`src/rtl/spi_flash_reader.sv`:
```
// spi_flash_reader
//   Read-only bus slave for the external SPI NOR flash window. Each word read
//   in the window becomes one SPI READ (0x03) frame: 8 command bits, 24 address
//   bits, 32 data bits. SPI mode 0, MSB first on the wire. The four received
//   bytes are packed little-endian into the returned word.
//
//   Optional feature macro: SPI_FLASH_SEQ_READ_EN
//     When defined, chip select stays low after a read (HOLD). A following read
//     of the next word skips the command and address phases. Any other access
//     closes the burst first.
//
// Ports
//   clk_i, rst_i        system clock, synchronous active-high reset
//   req_i, gnt_o        bus request / one-cycle grant pulse
//   addr_i, we_i        byte address (bits [1:0] ignored), write enable (illegal)
//   be_i, wdata_i       ignored (read-only slave)
//   rvalid_o, rdata_o   one-cycle response pulse and response word (held after)
//   err_o               flags an illegal access together with rvalid_o
//   busy_o              high whenever the FSM is not idle
//   spi_sck_o, spi_cs_no, spi_mosi_o, spi_miso_i   SPI master pins
module spi_flash_reader #(
  parameter logic [31:0] FLASH_BASE_ADDR  = 32'h2000_0000,
  parameter int          FLASH_ADDR_WIDTH = 24,
  parameter int          CLK_DIV          = 2
) (
  input  logic        clk_i,
  input  logic        rst_i,
  input  logic        req_i,
  output logic        gnt_o,
  input  logic [31:0] addr_i,
  input  logic        we_i,
  input  logic [3:0]  be_i,
  input  logic [31:0] wdata_i,
  output logic        rvalid_o,
  output logic [31:0] rdata_o,
  output logic        err_o,
  output logic        busy_o,
  output logic        spi_sck_o,
  output logic        spi_cs_no,
  output logic        spi_mosi_o,
  input  logic        spi_miso_i
);

  localparam int               DIV_W       = (CLK_DIV > 1) ? $clog2(CLK_DIV) : 1;
  localparam logic [DIV_W-1:0] DIV_LAST    = DIV_W'(CLK_DIV - 1);
  localparam logic [32:0]      WINDOW_SIZE = 33'(64'd1 << FLASH_ADDR_WIDTH);
  localparam logic [7:0]       CMD_READ    = 8'h03;
  localparam logic [31:0]      ERR_WORD    = 32'hDEAD_BEEF;

  typedef enum logic [3:0] {
    IDLE  = 4'd0,
    CMD   = 4'd1,
    ADDR  = 4'd2,
    DATA  = 4'd3,
    RESP  = 4'd4,
    CSGAP = 4'd5,
    ERR   = 4'd6,
    HOLD  = 4'd7
  } state_e;

  // First received byte sits in the top of the shift register; it belongs in rdata[7:0].
  function automatic logic [31:0] byte_swap(input logic [31:0] w);
    return {w[7:0], w[15:8], w[23:16], w[31:24]};
  endfunction

  state_e           state_r;
  logic             gnt_r;
  logic             rvalid_r;
  logic             err_r;
  logic             busy_r;
  logic [31:0]      rdata_r;
  logic             sck_r;
  logic             cs_n_r;
  logic             mosi_r;
  logic [31:0]      tx_r;     // outgoing bits still to be sent, next one at [31]
  logic [31:0]      rx_r;     // incoming data bits
  logic [5:0]       bit_r;    // frame bit 0..63
  logic [DIV_W-1:0] div_r;    // clk_i cycles within the current SCK half
  logic             phase_r;  // 0: SCK low half, 1: SCK high half

  logic [31:0]      offset_s;
  logic [23:0]      flash_addr_s;
  logic [31:0]      frame_s;
  logic             illegal_s;
  logic             unused_s;

  assign offset_s     = addr_i - FLASH_BASE_ADDR;
  assign flash_addr_s = {offset_s[23:2], 2'b00};
  assign frame_s      = {CMD_READ, flash_addr_s};
  assign illegal_s    = we_i | ({1'b0, offset_s} >= WINDOW_SIZE);
  assign unused_s     = ^{be_i, wdata_i, offset_s[1:0]};

`ifdef SPI_FLASH_SEQ_READ_EN
  logic [23:0] last_addr_r;
  logic        seq_hit_s;
  // The last word of the flash never matches: last+4 lies outside the window, so a wrap ends the burst.
  assign seq_hit_s = ~illegal_s & ({offset_s[31:2], 2'b00} == ({8'h00, last_addr_r} + 32'd4));
`endif

  // Single FSM: bus handshake, SPI framing and every registered output
  always_ff @(posedge clk_i) begin
    if (rst_i) begin
      state_r  <= IDLE;
      gnt_r    <= 1'b0;
      rvalid_r <= 1'b0;
      err_r    <= 1'b0;
      busy_r   <= 1'b0;
      rdata_r  <= 32'h0000_0000;
      sck_r    <= 1'b0;
      cs_n_r   <= 1'b1;
      mosi_r   <= 1'b0;
      tx_r     <= 32'h0000_0000;
      rx_r     <= 32'h0000_0000;
      bit_r    <= 6'd0;
      div_r    <= {DIV_W{1'b0}};
      phase_r  <= 1'b0;
`ifdef SPI_FLASH_SEQ_READ_EN
      last_addr_r <= 24'h00_0000;
`endif
    end else begin
      gnt_r    <= 1'b0;
      rvalid_r <= 1'b0;
      err_r    <= 1'b0;
      case (state_r)
        IDLE: begin
          if (req_i) begin
            gnt_r  <= 1'b1;
            busy_r <= 1'b1;
            if (illegal_s) begin
              state_r <= ERR;
            end else begin
              state_r <= CMD;
              cs_n_r  <= 1'b0;
              mosi_r  <= frame_s[31];
              tx_r    <= {frame_s[30:0], 1'b0};
              bit_r   <= 6'd0;
              div_r   <= {DIV_W{1'b0}};
              phase_r <= 1'b0;
`ifdef SPI_FLASH_SEQ_READ_EN
              last_addr_r <= flash_addr_s;
`endif
            end
          end
        end
        ERR: begin
          rvalid_r <= 1'b1;
          err_r    <= 1'b1;
          rdata_r  <= ERR_WORD;
          busy_r   <= 1'b0;
          state_r  <= IDLE;
        end
        CMD, ADDR, DATA: begin
          if (div_r != DIV_LAST) begin
            div_r <= div_r + DIV_W'(1);
          end else begin
            div_r <= {DIV_W{1'b0}};
            if (!phase_r) begin
              // Rising SCK edge: the flash has had a full low half to settle MISO.
              phase_r <= 1'b1;
              sck_r   <= 1'b1;
              if (state_r == DATA) begin
                rx_r <= {rx_r[30:0], spi_miso_i};
              end
            end else begin
              phase_r <= 1'b0;
              sck_r   <= 1'b0;
              if (bit_r == 6'd63) begin
                rvalid_r <= 1'b1;
                rdata_r  <= byte_swap(rx_r);
                mosi_r   <= 1'b0;
`ifdef SPI_FLASH_SEQ_READ_EN
                state_r  <= HOLD;
`else
                cs_n_r   <= 1'b1;
                state_r  <= RESP;
`endif
              end else begin
                bit_r  <= bit_r + 6'd1;
                mosi_r <= tx_r[31];
                tx_r   <= {tx_r[30:0], 1'b0};
                if (bit_r < 6'd7) begin
                  state_r <= CMD;
                end else if (bit_r < 6'd31) begin
                  state_r <= ADDR;
                end else begin
                  state_r <= DATA;
                end
              end
            end
          end
        end
        RESP: begin
          state_r <= CSGAP;
          div_r   <= {DIV_W{1'b0}};
          phase_r <= 1'b0;
        end
        CSGAP: begin
          // Two SCK half-periods of deselect time before the next frame.
          if (div_r != DIV_LAST) begin
            div_r <= div_r + DIV_W'(1);
          end else begin
            div_r <= {DIV_W{1'b0}};
            if (phase_r) begin
              phase_r <= 1'b0;
              busy_r  <= 1'b0;
              state_r <= IDLE;
            end else begin
              phase_r <= 1'b1;
            end
          end
        end
`ifdef SPI_FLASH_SEQ_READ_EN
        HOLD: begin
          if (req_i) begin
            if (seq_hit_s) begin
              gnt_r       <= 1'b1;
              state_r     <= DATA;
              bit_r       <= 6'd32;
              div_r       <= {DIV_W{1'b0}};
              phase_r     <= 1'b0;
              mosi_r      <= 1'b0;
              last_addr_r <= flash_addr_s;
            end else begin
              // Close the burst; the request is served from IDLE after the gap.
              cs_n_r  <= 1'b1;
              state_r <= CSGAP;
              div_r   <= {DIV_W{1'b0}};
              phase_r <= 1'b0;
            end
          end
        end
`endif
        default: begin
          state_r <= IDLE;
          busy_r  <= 1'b0;
          cs_n_r  <= 1'b1;
          sck_r   <= 1'b0;
          mosi_r  <= 1'b0;
        end
      endcase
    end
  end

  assign gnt_o      = gnt_r;
  assign rvalid_o   = rvalid_r;
  assign err_o      = err_r;
  assign busy_o     = busy_r;
  assign rdata_o    = rdata_r;
  assign spi_sck_o  = sck_r;
  assign spi_cs_no  = cs_n_r;
  assign spi_mosi_o = mosi_r;

endmodule

```
`config.mk`:
```
export PLATFORM = asap7
export DESIGN_NAME = spi_flash_reader
export DESIGN_NICKNAME = d
export VERILOG_FILES = /design/src/rtl/spi_flash_reader.sv
export SDC_FILE = /design/constraint.sdc
export NUM_CORES = 1
export LEC_CHECK = 0
export BUFFER_PORTS_ARGS = -buffer_cell BUFx2_ASAP7_75t_R
export CORE_MARGIN = 1.5
export CORE_UTILIZATION = 39
export CORNER = TC
export CTS_CLUSTER_DIAMETER = 5
export DETAILED_ROUTE_END_ITERATION = 8
export HOLD_SLACK_MARGIN = 15.0
export MAX_ROUTING_LAYER = M5
export PLACE_DENSITY = 0.71
export SYNTH_ARGS = -nofsm -noshare
export SYNTH_HDL_FRONTEND = slang
export SYNTH_SLANG_ARGS = --single-unit
```
`constraint.sdc`:
```
# times in ps, capacitances in fF
create_clock -name clk_i -period 426 [get_ports clk_i]
set_input_delay 127.8 -clock clk_i [delete_from_list [all_inputs] [get_ports clk_i]]
set_output_delay 127.8 -clock clk_i [all_outputs]
set_load 2 [all_outputs]
```
==> flow_summary.json, run 1 <==
{
  "slew_violations": 0,
  "pin_count": 112,
  "die_y_um": 16.7,
  "combPwrFrac_pct": 34.3,
  "startpoint_type": "register",
  "yosysTopAreaCell": "DFFHQNx1",
  "endpoint_kind": "register",
  "worstSkewPairLatency_ps": 68,
  "cts_resized": 0,
  "cp_max_fo": 24,
  "seq_area_frac_synth_pct": 44.1,
  "grt_pass1_wl_um": 2080,
  "drc_errors": 0,
  "final_common_cell": "DFFHQNx1",
  "wl_m3_um": 593,
  "ys_warn_count": 1,
  "post-cts-setup-buffers": 0,
  "wl_um": 1270,
  "p_leak_nw": 70.6,
  "skew_ps": 4.97,
  "tightest_slew_ps": 129,
  "drt-pass1-iter-count": 5,
  "cts.path.max_buffers": 2,
  "grt_setup_unrepaired": "no",
  "gp_congestion": 0.605,
  "num_rows": 50,
  "critical_path_arrival_ps": 378,
  "postSynthAreaPerCell_um2": 0.140,
  "fin_crit_ps": 327,
  "synth_area_um2": 73.3,
  "die-area_um2": 279,
  "ctsHoldBuffers": 0,
  "post-route-period-util_pct": 76.7,
  "grt_max_degree": 65,
  "grt_usage_pct": 7.19,
  "syn_inst": 523,
  "clkSlewWorstSetupHoldPaths_ps": 33,
  "ant_nets": 0,
  "viasPerCell": 6.83,
  "h-tree-depth": 3,
  "fmax_ghz": 3.06,
  "drt-initial-drc-count": 124,
  "most-common-layout-cells": "DFFHQNx1 (111), INVx1 (83), BUFx2 (73), NAND2x1 (62), OA211x2 (58)",
  "pwr-share-seq_pct": 45.7,
  "p_per_area_nw_per_um2": 11500,
  "core_um2": 184,
  "synthTopCellsByArea": "DFFHQNx1 (44%), OA211x2 (9.2%), NAND2x1 (7.4%)",
  "antenna_cells": 0,
  "num_vias": 4635,
  "fin_nets": 647,
  "max-slew-margin-rel_pct": 59.6,
  "hp-class": "reg -> reg",
  "final_layout_size_suffix_gt1_share_pct": 34.2,
  "tns_ps": 0,
  "p_total_uw": 934,
  "cap_violations": 0,
  "cts_tree": "done",
  "power.internal_uw": 605,
  "worstSetupPathType": "reg -> reg",
  "required_ps": 478,
  "switching_share_pct": 35.2,
  "peakVddDrop_v": 0.00360,
  "pre_cts_slack_ps": 46.8,
  "wire_per_inst_um": 1.87,
  "finalWorstSetupSlack_ps": 99.4,
  "clock_sinks": 111,
  "clkPwrFrac_pct": 20.0,
  "dieWidth_um": 16.7,
  "grt_pass1_vias": 4442,
  "numPortBuffers": 73,
  "cts_buffers": 9,
  "gr-total-overflow": 0,
  "synthToLayoutAreaGrowth_pct": 10.5,
  "yosys_register_bits": 111,
  "setup_viol": 0,
  "cts-root-buf": "BUFx4",
  "place_hpwl_um": 875,
  "m2_length_um": 540,
  "synth_top_area_share_pct": 44.1,
  "status": "finished clean",
  "synth.distinct_cells": 32,
  "switchingPower_uw": 329,
  "initial_core_util_pct": 39.8,
  "wl_m4_um": 87,
  "syn_nets": 596,
  "hold_violations": 0
}
-- flip-flops by register name, summed over array words and instances, names as in the netlist --
| name | count |
|---|---|
| state_r | 3 |
| gnt_o | 1 |
| rx_r | 32 |
| err_o | 1 |
| spi_cs_no | 1 |
| phase_r | 1 |
| busy_o | 1 |
| tx_r | 29 |
| bit_r | 6 |
| rvalid_o | 1 |
| spi_sck_o | 1 |
| rdata_o | 32 |
| div_r | 1 |
| spi_mosi_o | 1 |
-- Yosys cell counts --
master / instances
OR5x2: 2
DFFHQNx1: 111
AOI211x1: 23
AO32x1: 5
INVx1: 84
NAND2x1: 62
NOR3x1: 1
OA211x2: 58
BUFx4f: 3
BUFx2: 34
OAI21x1: 4
BUFx3: 2
NAND2x2: 1
AOI21x1: 9
OR4x1: 5
BUFx5: 1
AND2x2: 16
AND4x2: 1
AO21x1: 11
OR3x1: 9
NOR2x1: 8
OAI22x1: 8
AO33x2: 1
AOI221x1: 26
AO221x1: 2
OR5x1: 3
OR2x2: 6
BUFx6f: 3
AND3x1: 11
OA21x2: 11
AO211x2: 1
BUFx12f: 1
-- worst max-delay path, stage by stage, from the launching register on --
cell and delay [ps]:
DFFHQNx1 89, NAND2x1 56, NAND2x2 22, OR4x1 46, OA21x2 60, AOI221x1 27
-- area by class of cell --
class,instances,area (um2)
fillers,905,103
multi-input cells,284,33.5
flip-flops and latches,111,32.4
repair buffers,84,6.52
inverters,84,3.69
well taps,100,2.92
clock buffers,12,1.68
clock inverters,4,0.394
-- stage by stage --
step                      hold slack [ps]  util [%]  cells  area [um2]
final                                56.7      43.9    679        81.0
after global routing                 59.0      43.9    679        81.0
after CTS                            57.3      43.9    679        81.0
after detailed placement             57.0      42.8    663        79.0
after global placement               57.1      42.8    663        79.0
after floorplan                      55.4         -    523        73.3
-- metal layers --
layer | vias to the layer above | global-route usage (%) | part of all wire (%)
M1 | 1912 | - | -
M2 | 2459 | 12.8 | 43
M3 | 205 | 10.5 | 47
M4 | 59 | 1.72 | 6.9
M5 | 0 | 2.01 | 3.8
M6 | 0 | - | 0
M7 | - | - | 0
-- power by group through the flow --
stage | clock network (mW) | registers, mW | logic, mW
final | 0.186 | 0.427 | 0.320
after global placement | 0 | 0.441 | 0.317
after CTS | 0.189 | 0.427 | 0.322
after global routing | 0.198 | 0.430 | 0.338
after floorplan | 0 | 0.432 | 0.297
after detailed placement | 0 | 0.442 | 0.321
-- cell families after synthesis --
family	Yosys count	synth area share [%]
flip-flops	111	44.1
buffers and inverters	128	10.2
AND/OR/NAND/NOR	125	15.5
AO/OA/AOI/OAI	159	30.2
-- final timing paths --
kind | startpoint | to | slack [ps] | cells after the start
setup / recovery | state_r[1]$_SDFFE_PP0P_ | rdata_o[10]$_SDFFE_PP0P_ | 99 | 5
hold / removal | tx_r[22]$_SDFFE_PP0P_ | tx_r[22]$_SDFFE_PP0P_ | 57 | 1
setup reg to reg | state_r[1]$_SDFFE_PP0P_ | rdata_o[10]$_SDFFE_PP0P_ | 99 | 5
hold reg to reg | tx_r[22]$_SDFFE_PP0P_ | tx_r[22]$_SDFFE_PP0P_ | 57 | 1
Power figures use the tool's default switching activity.
==> inputs of run 2 (changes only) <==
clock period = 333 ps   (was 426 ps; I/O delays follow)
==> run 2 against run 1 <==
  * Hold slack worse by 11 ps
  * Routed wire length is 3.5% higher
  * Combinational power is 35% higher
  * Sequential cell count stayed put
  * Maximum frequency is 1.6% higher
  * First-iteration DRC count is 27% lower
  * Clock skew is 1.3 ps higher
==> flow_summary.json, run 2 (synthesis results as in run 1) <==
{
  "status": "finished clean",
  "gr-total-overflow": 0,
  "peakVddDrop_v": 0.00424,
  "switching_share_pct": 35.7,
  "place_hpwl_um": 904,
  "p_leak_nw": 73.6,
  "cp_max_fo": 54,
  "r2r-start": "state_r[0]$_SDFFE_PP0P_",
  "worstSetupPathType": "reg -> reg",
  "tightest_slew_ps": 167,
  "max-slew-margin-rel_pct": 47.9,
  "h-tree-depth": 3,
  "power.internal_uw": 790,
  "final_layout_size_suffix_gt1_share_pct": 35.4,
  "grt_pass1_wl_um": 2150,
  "setup_viol": 0,
  "critical-path-slowest-cell": "DFFHQNx1",
  "wl_m4_um": 83,
  "num_rows": 50,
  "fin_nets": 658,
  "hp-class": "in -> reg",
  "gp_congestion": 0.617,
  "post-cts-setup-buffers": 0,
  "cts_resized": 0,
  "final_common_cell": "DFFHQNx1",
  "critical_path_arrival_ps": 374,
  "hold_violations": 0,
  "synthToLayoutAreaGrowth_pct": 12.6,
  "hold_depth": 2,
  "numPortBuffers": 73,
  "finalWorstSetupSlack_ps": 11.4,
  "ant_nets": 0,
  "clkSlewWorstSetupHoldPaths_ps": 35,
  "clkPwrFrac_pct": 20.4,
  "most-common-layout-cells": "DFFHQNx1 (111), INVx1 (83), BUFx2 (73), NAND2x1 (62), OA211x2 (58)",
  "fmax_ghz": 3.11,
  "wl_m3_um": 628,
  "clock_sinks": 111,
  "pre_cts_slack_ps": -3.85,
  "ctsHoldBuffers": 0,
  "fillers": 840,
  "pin_count": 112,
  "p_total_mw": 1.23,
  "initial_core_util_pct": 39.8,
  "startpoint_type": "register",
  "required_ps": 385,
  "dieWidth_um": 16.7,
  "cts_buffers": 9,
  "drt-initial-drc-count": 90,
  "core_um2": 184,
  "die_y_um": 16.7,
  "slowest_delay_ps": 88,
  "antenna_cells": 0,
  "skew_ps": 6.29,
  "endpoint_kind": "register",
  "combPwrFrac_pct": 35.1,
  "viasPerCell": 6.77,
  "cts-root-buf": "BUFx4",
  "grt_pass1_vias": 4536,
  "p_per_area_nw_per_um2": 14900,
  "pwr-share-seq_pct": 44.5,
  "worstPathCellList": "NAND2x1 > NAND2x2 > BUFx6f > OA211x2 > AOI211x1",
  "multi_input_area_um2": 33.5,
  "cts.path.max_buffers": 2,
  "top_layer": "M5",
  "grt_setup_unrepaired": "no",
  "ff_latch_area_um2": 32.4,
  "grt_usage_pct": 7.47,
  "fin_crit_ps": 322,
  "wl_um": 1310,
  "grt_max_degree": 65,
  "drt-pass1-iter-count": 4,
  "num_vias": 4669,
  "post-route-period-util_pct": 96.6,
  "wire_per_inst_um": 1.90,
  "worstSkewPairLatency_ps": 69,
  "switchingPower_uw": 439,
  "cap_violations": 0,
  "drc_errors": 0,
  "die-area_um2": 279,
  "slew_violations": 0,
  "crit_start": "state_r[0]$_SDFFE_PP0P_",
  "m2_length_um": 564,
  "min_from": "rst_i",
  "rr_worst_depth": 5,
  "cts_tree": "done"
}
==> run 2: final timing paths <==
check	endpoint	slack [ps]
worst max register to register	tx_r[6]$_SDFFE_PP0P_	11
worst max-delay path	tx_r[6]$_SDFFE_PP0P_	11
worst min-delay path	spi_mosi_o$_SDFFE_PP0P_	46
worst min register to register	tx_r[26]$_SDFFE_PP0P_	55
==> run 2: final cells by class <==
| cell class | instances | share of cell area [%] |
|---|---|---|
| Sequential cell | 111 | 39.2 |
| Clock buffer | 11 | 1.89 |
| Tap cell | 100 | 3.53 |
| Clock inverter | 5 | 0.989 |
| Inverter | 84 | 4.47 |
| Multi-Input combinational cell | 284 | 40.5 |
| Timing Repair Buffer | 95 | 9.41 |
==> run 2: power groups by stage <==
| stage | sequential (mW) | combinational [mW] | clock [mW] |
|---|---|---|---|
| after CTS | 0.547 | 0.432 | 0.255 |
| after detailed placement | 0.566 | 0.430 | 0 |
| after global routing | 0.551 | 0.454 | 0.265 |
| final | 0.547 | 0.431 | 0.251 |
| after floorplan | 0.553 | 0.380 | 0 |
| after global placement | 0.564 | 0.425 | 0 |
==> run 2: per-layer routing <==
metal / vias up / global-route usage (%)
M1: 1934 / -
M2: 2500 / 13.2
M3: 187 / 11.2
M4: 48 / 1.95
M5: 0 / 1.54
M6: 0 / -
M7: - / -
==> run 2: critical path: cells and delay by family, from the launching register on <==
family | cells | cell delay, ps
simple gates | 2 | 71
compound gates | 2 | 77
buf+inv | 1 | 28
flops | 1 | 88
==> run 2: through the flow <==
stage	hold slack [ps]	cells	TNS [ps]	cell area (um2)	util, %
after floorplan	55.4	523	0	73.3	-
after global placement	56.9	674	-1.36	80.2	43.5
after detailed placement	57.0	674	-3.85	80.2	43.5
after CTS	43.7	690	0	82.6	44.8
after global routing	41.3	690	0	82.6	44.8
final	45.7	690	0	82.6	44.8
==> inputs of run 3 (changes only) <==
BUFFER_PORTS_ARGS = -buffer_cell BUFx3_ASAP7_75t_R   (was -buffer_cell BUFx2_ASAP7_75t_R)
==> run 3 against run 2 <==
  * Clock power shrank 4%
  * Final area grew 1.2%
  * Final cell count shrank 0.14%
  * Routed wire length grew 1.3%
  * Critical path depth grew 1
  * Register-to-register slack got worse by 3 ps
==> flow_summary.json, run 3 (synthesis results as in run 1) <==
{
  "status": "finished clean",
  "critical-path-slowest-cell": "DFFHQNx1",
  "skew_ps": 5.63,
  "tightest_slew_ps": 144,
  "worstSkewPairLatency_ps": 70,
  "setup_viol": 0,
  "critPathMostFrequentCell": "NAND2x1",
  "grt_max_degree": 65,
  "place_hpwl_um": 906,
  "finalNonFillerCells": 689,
  "wire_per_inst_um": 1.93,
  "cts_resized": 0,
  "grt_usage_pct": 7.41,
  "h-tree-depth": 3,
  "slowest_delay_ps": 91,
  "finalWorstSetupSlack_ps": 8.00,
  "die_y_um": 16.7,
  "num_rows": 50,
  "drc_errors": 0,
  "critical_path_arrival_ps": 378,
  "worstSetupPathType": "reg -> reg",
  "grt_pass1_wl_um": 2140,
  "pre_cts_slack_ps": -1.45,
  "final_util_pct": 45.3,
  "endpoint_kind": "register",
  "num_vias": 4724,
  "cts.path.max_buffers": 2,
  "clock_sinks": 111,
  "dieWidth_um": 16.7,
  "ctsHoldBuffers": 0,
  "startpoint_type": "register",
  "drt-pass1-iter-count": 4,
  "hp-class": "in -> reg",
  "cap_violations": 0,
  "p_total_mw": 1.22,
  "gp_congestion": 0.604,
  "dpl_cell_area_um2": 81.0,
  "max-slew-margin-rel_pct": 55.0,
  "grt_pass1_vias": 4468,
  "dp.cells": 672,
  "drt-initial-drc-count": 138,
  "wl_um": 1330,
  "final_common_cell": "DFFHQNx1",
  "core_um2": 184,
  "clkSlewWorstSetupHoldPaths_ps": 34,
  "p_leak_nw": 76.4,
  "cts_buffers": 9,
  "fin_nets": 657,
  "numPortBuffers": 73,
  "post-cts-setup-buffers": 0,
  "cp_max_fo": 47,
  "post-route-period-util_pct": 97.6,
  "most-common-layout-cells": "DFFHQNx1 (111), BUFx3 (86), INVx1 (84), NAND2x1 (62), OA211x2 (58)",
  "final_layout_size_suffix_gt1_share_pct": 35.1,
  "grt_setup_unrepaired": "no",
  "holdWs_ps": 36.1,
  "viasPerCell": 6.86,
  "fin_crit_ps": 325,
  "p_per_area_nw_per_um2": 14600,
  "pin_count": 112,
  "initial_core_util_pct": 39.8,
  "worstPathCellList": "NAND2x1 > NAND2x2 > BUFx6f > NAND2x1 > OA211x2 > AOI211x1",
  "slew_violations": 0,
  "fmax_ghz": 3.08,
  "die-area_um2": 279,
  "peakVddDrop_v": 0.00403,
  "gr-total-overflow": 0,
  "required_ps": 386,
  "ant_nets": 0,
  "synthToLayoutAreaGrowth_pct": 13.9,
  "tns_ps": 0,
  "hold_violations": 0,
  "cts-root-buf": "BUFx4",
  "cts_tree": "done",
  "final_area_um2": 83.5,
  "antenna_cells": 0
}
-- run 3: cell count changes in the layout (fill, tap and decap cells not counted) --
cell and delta:
INVx2 -1, BUFx10 -1, INVx6 -1, BUFx2 -73, CKINVDCx10 -1, INVx1 +1, OA21x2 +1, BUFx3 +73
CKINVDCx6p67 +2, BUFx6f -2, INVx3 +1
-- run 3: metal layers --
| layer | wire (um) | part of all wire [%] | track usage, % |
|---|---|---|---|
| M6 | 0 | 0 | - |
| M3 | 638 | 48 | 11.0 |
| M2 | 559 | 42 | 12.9 |
| M5 | 35 | 2.6 | 1.38 |
| M7 | 0 | 0 | - |
| M4 | 98 | 7.4 | 2.47 |
-- run 3: area by class of cell --
type / instances / area [um2]
fillers: 892 / 101
multi-input cells: 285 / 33.6
flip-flops and latches: 111 / 32.4
repair buffers: 93 / 8.54
inverters: 84 / 3.67
well taps: 100 / 2.92
clock buffers: 10 / 1.36
clock inverters: 6 / 1.12
-- run 3: path summary, 6_finish.rpt --
path / start / endpoint / slack, ps / cells past startpoint
worst max register to register: state_r[1]$_SDFFE_PP0P_ / tx_r[7]$_SDFFE_PP0P_ / 8 / 6
worst min register to register: tx_r[8]$_SDFFE_PP0P_ / tx_r[8]$_SDFFE_PP0P_ / 56 / 1
worst min-delay path: rst_i / spi_mosi_o$_SDFFE_PP0P_ / 36 / 2
worst max-delay path: state_r[1]$_SDFFE_PP0P_ / tx_r[7]$_SDFFE_PP0P_ / 8 / 6
-- run 3: critical path, delay by kind of cell, from the launching register on --
family          cells  cell delay, ps
flops               1              91
simple gates        3              99
compound gates      2              56
buf+inv             1              41
-- run 3: power by group --
part           internal, mW  switching (mW)  total, mW  leakage (nW)
Clock                0.0927           0.148      0.241          2.68
Sequential            0.498          0.0500      0.548          24.4
Combinational         0.189           0.243      0.432          49.2
Total                 0.780           0.441       1.22          76.4
